===== config.mk =====
export PLATFORM = ihp-sg13g2
export DESIGN_NAME = shift_sequencer_flat
export DESIGN_NICKNAME = d
export VERILOG_FILES = /design/src/rtl/shift_sequencer_if.sv /design/src/rtl/shift_sequencer.sv /design/src/flat_wrapper.sv
export SDC_FILE = /design/constraint.sdc
export NUM_CORES = 1
export LEC_CHECK = 0
export ABC_CLOCK_PERIOD_IN_PS = 2000
export BUFFER_PORTS_ARGS = -buffer_cell sg13g2_buf_1
export CORE_MARGIN = 30
export CORE_UTILIZATION = 50
export CTS_BUF_LIST = sg13g2_buf_2
export DETAILED_ROUTE_END_ITERATION = 10
export PLACE_DENSITY = 0.82
export SYNTH_ARGS = -nofsm -noshare
export SYNTH_HDL_FRONTEND = slang
export SYNTH_SLANG_ARGS = --single-unit
export TNS_END_PERCENT = 10

===== constraint.sdc =====
create_clock -name clk -period 2 [get_ports clk]
set_input_delay 0.4 -clock clk [delete_from_list [all_inputs] [get_ports clk]]
set_output_delay 0.4 -clock clk [all_outputs]
set_load 0.1 [all_outputs]

===== src/rtl/shift_sequencer_if.sv =====
// shift_sequencer_if: bundles the two request channels, the result channel and the
// shift-register control/feedback signals of shift_sequencer.
//   req0_* / req1_* : valid/ready request channels carrying operand, shift amount and mode
//   res_*           : valid/ready result channel with owning-requester tag
//   sr_*            : control to (enable/mode/in) and feedback from (out) the shift register
// Modports:
//   slave  : the sequencer's view
//   master : the environment's view (requesters, result consumer, shift register)
interface shift_sequencer_if #(
  parameter int unsigned WIDTH = 16,
  parameter int unsigned AMT_W = $clog2(WIDTH) + 1
);
  logic             req0_valid;
  logic             req0_ready;
  logic [WIDTH-1:0] req0_data;
  logic [AMT_W-1:0] req0_amt;
  logic             req0_mode;

  logic             req1_valid;
  logic             req1_ready;
  logic [WIDTH-1:0] req1_data;
  logic [AMT_W-1:0] req1_amt;
  logic             req1_mode;

  logic             res_valid;
  logic             res_ready;
  logic [WIDTH-1:0] res_data;
  logic             res_tag;

  logic             sr_enable;
  logic             sr_mode;
  logic [WIDTH-1:0] sr_in;
  logic [WIDTH-1:0] sr_out;

  modport slave (
    input  req0_valid, req0_data, req0_amt, req0_mode,
    input  req1_valid, req1_data, req1_amt, req1_mode,
    input  res_ready, sr_out,
    output req0_ready, req1_ready,
    output res_valid, res_data, res_tag,
    output sr_enable, sr_mode, sr_in
  );

  modport master (
    output req0_valid, req0_data, req0_amt, req0_mode,
    output req1_valid, req1_data, req1_amt, req1_mode,
    output res_ready, sr_out,
    input  req0_ready, req1_ready,
    input  res_valid, res_data, res_tag,
    input  sr_enable, sr_mode, sr_in
  );
endinterface


===== src/rtl/shift_sequencer.sv =====
// shift_sequencer: shares one external right shift register between two requesters.
// A multi-bit right shift is done by enabling the register for N consecutive cycles,
// loading the operand on the first cycle and feeding the register output back after.
// Requesters are arbitrated round-robin; results return on a valid/ready channel with
// a tag naming the owning requester.
// Ports:
//   clk   : system clock, rising edge
//   rst_n : asynchronous active-low reset
//   bus   : shift_sequencer_if.slave (request, result and shift-register signals)
module shift_sequencer #(
  parameter int unsigned WIDTH = 16,
  parameter int unsigned AMT_W = $clog2(WIDTH) + 1
) (
  input logic              clk,
  input logic              rst_n,
  shift_sequencer_if.slave bus
);

  typedef enum logic [1:0] {StIdle, StShift, StDone} state_e;

  localparam logic [AMT_W-1:0] AmtMax = AMT_W'(WIDTH);

  state_e           state_q;
  logic             last_grant_q;
  logic [AMT_W-1:0] cnt_q;
  logic [WIDTH-1:0] data_q;
  logic             mode_q;
  logic             tag_q;
  logic             first_q;   // first SHIFT cycle: load operand instead of feedback
  logic             bypass_q;  // amt == 0: result is the captured operand
  logic             sr_enable_q;
  logic             sr_mode_q;
  logic             res_valid_q;

  logic             any_valid;
  logic             gnt_idx;
  logic             accept;
  logic [WIDTH-1:0] acc_data;
  logic [AMT_W-1:0] acc_amt;
  logic [AMT_W-1:0] acc_amt_clamped;
  logic             acc_mode;

  // Arbitration: a sole requester wins; on contention the one not granted last wins.
  always_comb begin
    any_valid = bus.req0_valid | bus.req1_valid;
    gnt_idx   = (bus.req0_valid && bus.req1_valid) ? ~last_grant_q : bus.req1_valid;
    accept    = rst_n && (state_q == StIdle) && any_valid;
    acc_data  = gnt_idx ? bus.req1_data : bus.req0_data;
    acc_amt   = gnt_idx ? bus.req1_amt  : bus.req0_amt;
    acc_mode  = gnt_idx ? bus.req1_mode : bus.req0_mode;
    // Shifting further than WIDTH cannot change the result.
    acc_amt_clamped = (acc_amt > AmtMax) ? AmtMax : acc_amt;
  end

  // Ready is gated by rst_n so every output is low while reset is held.
  assign bus.req0_ready = accept & ~gnt_idx;
  assign bus.req1_ready = accept &  gnt_idx;

  assign bus.sr_enable = sr_enable_q;
  assign bus.sr_mode   = sr_mode_q;
  assign bus.res_valid = res_valid_q;

  always_comb begin
    bus.sr_in    = '0;
    bus.res_data = '0;
    bus.res_tag  = 1'b0;
    if (state_q == StShift) begin
      bus.sr_in = first_q ? data_q : bus.sr_out;
    end
    if (state_q == StDone) begin
      // Register is not enabled in DONE, so sr_out holds steady during a stall.
      bus.res_data = bypass_q ? data_q : bus.sr_out;
      bus.res_tag  = tag_q;
    end
  end

  always_ff @(posedge clk or negedge rst_n) begin
    if (!rst_n) begin
      state_q      <= StIdle;
      last_grant_q <= 1'b1;
      cnt_q        <= '0;
      data_q       <= '0;
      mode_q       <= 1'b0;
      tag_q        <= 1'b0;
      first_q      <= 1'b0;
      bypass_q     <= 1'b0;
      sr_enable_q  <= 1'b0;
      sr_mode_q    <= 1'b0;
      res_valid_q  <= 1'b0;
    end else begin
      unique case (state_q)
        StIdle: begin
          if (accept) begin
            data_q       <= acc_data;
            mode_q       <= acc_mode;
            tag_q        <= gnt_idx;
            last_grant_q <= gnt_idx;
            cnt_q        <= acc_amt_clamped;
            first_q      <= 1'b1;
            if (acc_amt_clamped == '0) begin
              bypass_q    <= 1'b1;
              res_valid_q <= 1'b1;
              state_q     <= StDone;
            end else begin
              bypass_q    <= 1'b0;
              sr_enable_q <= 1'b1;
              sr_mode_q   <= acc_mode;
              state_q     <= StShift;
            end
          end
        end
        StShift: begin
          first_q <= 1'b0;
          cnt_q   <= cnt_q - AMT_W'(1);
          if (cnt_q == AMT_W'(1)) begin
            sr_enable_q <= 1'b0;
            sr_mode_q   <= 1'b0;
            res_valid_q <= 1'b1;
            state_q     <= StDone;
          end
        end
        StDone: begin
          if (bus.res_ready) begin
            res_valid_q <= 1'b0;
            state_q     <= StIdle;
          end
        end
        default: begin
          state_q <= StIdle;
        end
      endcase
    end
  end

  // mode_q is kept for completeness of the captured operation; sr_mode_q drives the port.
  logic unused_mode;
  assign unused_mode = mode_q;

endmodule


===== src/flat_wrapper.sv =====
// flat-port wrapper written by rule: the top's interface ports become plain ports
module shift_sequencer_flat 
#(
  parameter int unsigned WIDTH = 16,
  parameter int unsigned AMT_W = $clog2(WIDTH) + 1
)
  (clk, rst_n, bus_req0_valid, bus_req0_data, bus_req0_amt, bus_req0_mode, bus_req1_valid, bus_req1_data, bus_req1_amt, bus_req1_mode, bus_res_ready, bus_sr_out, bus_req0_ready, bus_req1_ready, bus_res_valid, bus_res_data, bus_res_tag, bus_sr_enable, bus_sr_mode, bus_sr_in);
  shift_sequencer_if #(.WIDTH(WIDTH), .AMT_W(AMT_W)) bus_i ();
  input logic clk;
  input logic rst_n;
  input wire logic [$bits(bus_i.req0_valid)-1:0] bus_req0_valid;
  input wire logic [$bits(bus_i.req0_data)-1:0] bus_req0_data;
  input wire logic [$bits(bus_i.req0_amt)-1:0] bus_req0_amt;
  input wire logic [$bits(bus_i.req0_mode)-1:0] bus_req0_mode;
  input wire logic [$bits(bus_i.req1_valid)-1:0] bus_req1_valid;
  input wire logic [$bits(bus_i.req1_data)-1:0] bus_req1_data;
  input wire logic [$bits(bus_i.req1_amt)-1:0] bus_req1_amt;
  input wire logic [$bits(bus_i.req1_mode)-1:0] bus_req1_mode;
  input wire logic [$bits(bus_i.res_ready)-1:0] bus_res_ready;
  input wire logic [$bits(bus_i.sr_out)-1:0] bus_sr_out;
  output wire logic [$bits(bus_i.req0_ready)-1:0] bus_req0_ready;
  output wire logic [$bits(bus_i.req1_ready)-1:0] bus_req1_ready;
  output wire logic [$bits(bus_i.res_valid)-1:0] bus_res_valid;
  output wire logic [$bits(bus_i.res_data)-1:0] bus_res_data;
  output wire logic [$bits(bus_i.res_tag)-1:0] bus_res_tag;
  output wire logic [$bits(bus_i.sr_enable)-1:0] bus_sr_enable;
  output wire logic [$bits(bus_i.sr_mode)-1:0] bus_sr_mode;
  output wire logic [$bits(bus_i.sr_in)-1:0] bus_sr_in;
  assign bus_i.req0_valid = bus_req0_valid;
  assign bus_i.req0_data = bus_req0_data;
  assign bus_i.req0_amt = bus_req0_amt;
  assign bus_i.req0_mode = bus_req0_mode;
  assign bus_i.req1_valid = bus_req1_valid;
  assign bus_i.req1_data = bus_req1_data;
  assign bus_i.req1_amt = bus_req1_amt;
  assign bus_i.req1_mode = bus_req1_mode;
  assign bus_i.res_ready = bus_res_ready;
  assign bus_i.sr_out = bus_sr_out;
  assign bus_req0_ready = bus_i.req0_ready;
  assign bus_req1_ready = bus_i.req1_ready;
  assign bus_res_valid = bus_i.res_valid;
  assign bus_res_data = bus_i.res_data;
  assign bus_res_tag = bus_i.res_tag;
  assign bus_sr_enable = bus_i.sr_enable;
  assign bus_sr_mode = bus_i.sr_mode;
  assign bus_sr_in = bus_i.sr_in;
  shift_sequencer #(.WIDTH(WIDTH), .AMT_W(AMT_W)) u_core (.clk(clk), .rst_n(rst_n), .bus(bus_i));
endmodule

**Word level (Yosys, flattened, before mapping)**

Cells that the tools add are included.

- $add $sub $neg: 1
- Reductions and logical operators: 12
- Order comparisons: 1
- Equal/unequal tests: 8
- Muxes and demuxes: 32
- Bitwise operators: 5

Operators by type and width:

| operator | count |
|---|---|
| 16-bit 2-to-1 mux | 5 |
| 5-bit 2-to-1 mux | 3 |
| 1-bit 2-to-1 mux | 14 |
| 5-bit one-hot mux with 2 select lines | 1 |
| 2-bit 2-to-1 mux | 4 |
| 2-bit != test (second input constant) | 4 |
| 1-bit one-hot mux with 2 select lines | 3 |
| 2-bit one-hot mux with 3 select lines | 1 |
| 5-bit by 1-bit equality test with 1-bit output (second input constant) | 1 |
| 5-bit greater-than comparator (second input constant) | 1 |
| 5-bit logical NOT | 1 |
| 5-bit AND reduction | 1 |
| 5-bit by 1-bit subtractor with 5-bit output (second input constant) | 1 |
| 2-bit AND reduction | 2 |
| 4-bit AND reduction | 1 |
| 1-bit logical AND | 3 |
| 1-bit one-hot mux with 3 select lines | 1 |
| 3-bit AND reduction | 1 |
| 3-bit nonzero test | 1 |
| 1-bit bitwise AND | 2 |
| 2-bit by 1-bit equality test with 1-bit output (second input constant) | 1 |
| 2-bit equality test (second input constant) | 1 |
| 2-bit logical NOT | 1 |
| 2-bit by 1-bit != test with 1-bit output (second input constant) | 1 |
| other kinds (3) | 4 |

- Word-level logic and storage cells: 69
- Register bits: 30
- Output and inout port bits: 38

**Longest topological paths before layout**

- Word-level depth: 9
- Depth in mapped cells: 7

**Worst setup path after synthesis**

Ideal clock, no wire load.

- Path kind: input -> output
- Start: in bus_req0_valid
- End: out bus_req1_ready
- Arrival: 1.403 ns
- Required time: 1.600 ns
- Setup slack: 0.197 ns
- Path buffers: 1
- Cell stages on the path: 4
- Cells stage by stage: o21ai_1 -> nand3b_1 -> buf_1 -> nor2_1

- Cells in the longest elaborated chain, start to end: 3

RTL lines:

| item | RTL line | text |
|---|---|---|
| start: declaration | flat_wrapper.sv:11 | `input wire logic [$bits(bus_i.req0_valid)-1:0] bus_req0_valid;` |
| 1-bit OR / 1-bit logical AND (equally long branches) | shift_sequencer.sv:45, shift_sequencer.sv:46 |  |
| 1-bit logical AND / 1-bit 2-to-1 mux (equally long branches) | shift_sequencer.sv:47, shift_sequencer.sv:46 |  |
| 1-bit bitwise AND (*) | shift_sequencer.sv:57 | `assign bus.req1_ready = accept & gnt_idx;` |
| end: declaration | flat_wrapper.sv:22 | `output wire logic [$bits(bus_i.req1_ready)-1:0] bus_req1_ready;` |

Mark *: on every way between the ends. The rest lies on a longest branch, timed or not.

**Worst setup path in the final report**

- Start: reg u_core.state_q[0]
- End: out bus_res_data[0]

- Cells in the longest elaborated chain, start to end: 2

RTL lines:

| item | RTL line | text |
|---|---|---|
| start: declaration | shift_sequencer.sv:23 | `state_e state_q;` |
| start signal: assignment | shift_sequencer.sv:79 | `state_q <= StIdle;` |
| start signal: assignment | shift_sequencer.sv:103 | `state_q <= StDone;` |
| start signal: assignment | shift_sequencer.sv:108 | `state_q <= StShift;` |
| 2-bit equality test | shift_sequencer.sv:70 | `if (state_q == StDone) begin` |
| 16-bit 2-to-1 mux | shift_sequencer.sv:70 |  |
| end: declaration | flat_wrapper.sv:24 | `output wire logic [$bits(bus_i.res_data)-1:0] bus_res_data;` |

Every way passes these cells.

==> flow_metrics.tcl <==
set metrics [dict create \
    status "finished clean" \
    wl_per_cell_um 27.6 \
    yosysTopAreaCellShare_pct 38.0 \
    synth_nets 325 \
    drive_above_1_share_pct 13.9 \
    drv_cap 0 \
    reg2reg_slack_ns 0.62 \
    cts_buffers 9 \
    cp.depth 5 \
    final_util_pct 62.8 \
    clock_latency_ns 0.24 \
    setup_viol 0 \
    cts.path.max_buffers 2 \
    endpoint "bus_res_data[0]" \
    cts_hold_buf 0 \
    cts_sinks 30 \
    drc 0 \
    synth_common_cells "nand2_1 (50), a21oi_1 (41), dfrbpq_1 (30), mux2_1 (27), nand2b_1 (20)" \
    ctsRootBufferMaster "buf_2" \
    ys.warnings.count 1 \
    io_pins 103 \
    path_class "flop to primary output" \
    yosys.area.top_type "dfrbpq_1" \
    gr-usage-metal3_pct 10.8 \
    grt.busiest_layer "Metal2" \
    yosysMostFrequentCell "nand2_1" \
    reg2reg_from "u_core.state_q[0]" \
    num_vias 2175 \
    drv_slew 0 \
    synthCells 260 \
    start_kind "flop" \
    yosysSeqAreaShare_pct 38.0 \
    fp.dieW_um 148 \
    max-slew-margin-rel_pct 82.6 \
    cts_max_level 3 \
    reg2reg_to "u_core.data_q[7]" \
    min_period_ns 1.79 \
    gr-total-overflow 0 \
    grt.total_usage_pct 6.38 \
    worstMarginPinSlew_ns 0.437 \
    crit_slowest_cell "buf_2" \
    arrival_ns 1.39 \
    fmax_mhz 559 \
    fin_setup_tns_ns 0 \
    fin_ws_ns 0.211 \
    drtIter0Drc 79 \
    critPathBufInv 3 \
    timing.critical_path.from "u_core.state_q[0]" \
    die-height_um 148 \
    nets 446 \
    critical_path.max_stage_delay_ns 0.25 \
    grt_pass1_wl_mm 15.3 \
    n_fill_cell 432 \
    crit_chain "inv_1 -> nand2_1 -> buf_1 -> a21oi_1 -> buf_2" \
    post_cts_resized 0 \
    period_share_pct 89.4 \
    pre_cts_ws_ns 0.404 \
    place_congestion 0.595 \
    rr_worst_depth 5 \
    min_path_type "flop to flop" \
    powerDensity_mw_per_mm2 805 \
    regArea_mm2 0.00147 \
    clkSlewWorstSetupHoldPaths_ns 0.05 \
    multi_input_area_mm2 0.00216 \
    ant_nets 0 \
    ys_types 27 \
    skew_ns 0.00447 \
    cp_top_family "buffers and inverters" \
    std_cell_rows 23 \
    taps 0 \
    die_area_mm2 0.0219 \
    dr.pass1.iters 4 \
    cp_max_fo 7 \
    fanout_violations 0 \
    grt_pass1_vias 2201 \
    start_util_pct 51.0 \
    use_metal2_pct 15.1 \
    viasPerCell 5.71 \
    post-cts-setup-buffer-count 0 \
    grt_util_metal4_pct 0 \
    antenna_found_initial 0 \
    synth_ff_type "dfrbpq_1" \
    hold_viol 0 \
    rsz0062_at_grt "no" \
    port-buffer-count 102 \
    required_ns 1.60 \
    yosys-top-cells-area "dfrbpq_1 (38%), mux2_1 (13%), a21oi_1 (9.6%), nand2_1 (9.4%), nand2b_1 (4.7%)" \
    ir_worst_vdd_mv 6.58 \
    routed_wl_mm 10.5 \
    hpwlAfterDp_mm 9.10 \
    core_area_mm2 0.00760 \
    p_leak_nw 197 \
    synth_area_per_cell_um2 14.9 \
    diodes 0 \
    cts_tree "done" \
    cp-end-kind "primary output" \
    area.growth.synth_to_final_pct 23.2 \
    synth_area_mm2 0.00387 \
    grt_max_degree 9 \
    ys_ff_latch 30 \
]
[sequential cells by signal, indices dropped and copies added (netlist names)]
name / count
u_core.bus.res_valid: 1
u_core.bus.sr_enable: 1
u_core.bus.sr_mode: 1
u_core.bypass_q: 1
u_core.cnt_q: 5
u_core.data_q: 16
u_core.first_q: 1
u_core.last_grant_q: 1
u_core.state_q: 2
u_core.tag_q: 1
[routing by layer]
metal,vias to the layer above,wire [um]
Metal1,1155,-
Metal2,984,5450
Metal3,36,4940
Metal4,0,128
Metal5,-,0
[how the worst min path moves through the flow]
stage | start | end | cells past startpoint
final | u_core.bus.sr_enable | u_core.bus.sr_enable | 1
after global routing | bus_res_ready | u_core.state_q[1] | 2
after CTS | bus_res_ready | u_core.state_q[1] | 2
after detailed placement | u_core.bus.sr_enable | u_core.bus.sr_enable | 1
after global placement | u_core.last_grant_q | u_core.last_grant_q | 2
after floorplan | u_core.last_grant_q | u_core.last_grant_q | 2
[placed cells by master, fill, tap and decap left out, drive strengths merged]
master | Yosys | final
a21oi | 41 | 41
or3 | 2 | 2
nand2 | 51 | 51
nor4 | 4 | 4
o21ai | 12 | 12
nand2b | 20 | 20
dfrbpq | 30 | 30
a21o | 6 | 6
buf | 16 | 135
a22oi | 4 | 4
mux2 | 35 | 35
or2 | 2 | 2
nand3b | 1 | 1
nor2b | 6 | 6
nand3 | 3 | 3
and2 | 3 | 3
and3 | 1 | 1
a221oi | 2 | 2
nor2 | 12 | 12
nor3 | 1 | 1
inv | 8 | 10
[stage by stage]
stage / power (mW) / hold slack, ns / cell area [um2] / std cells
after global placement: 3.59 / 0.288 / 4670 / 370
after CTS: 3.85 / 0.308 / 4770 / 381
after floorplan: 3.24 / 0.268 / 3870 / 260
after detailed placement: 3.63 / 0.305 / 4670 / 370
final: 3.84 / 0.313 / 4770 / 381
after global routing: 4.03 / 0.299 / 4770 / 381
[worst reg2reg max path, stage by stage, from the launching register on]
cell and delay (ns):
dfrbpq_1 0.26, inv_1 0.16, a21o_1 0.22, nor2_2 0.17, buf_1 0.23, mux2_2 0.22
[power by group]
part,total (mW),switching [mW],internal [mW]
sequential,1.40,0.176,1.23
combinational,2.22,1.52,0.693
clock,0.220,0.129,0.0907
total,3.84,1.83,2.01
[kinds of logic (layout without fill, tap and decap cells)]
kind of cell    Yosys count  after routing  share of synthesized area (%)
flops                    30             30                           38.0
simple gates            106            106                           22.6
mux                      35             35                           16.8
buf+inv                  24            145                           6.33
compound gates           65             65                           16.3
[final cells by class]
type,count,share of cell area [%]
clock buffers,9,1.71
clock inverters,2,0.228
inverters,8,0.914
multi-input cells,206,45.2
flip-flops and latches,30,30.8
repair buffers,126,21.1
Note: power is estimated with default switching activity, not from simulation.
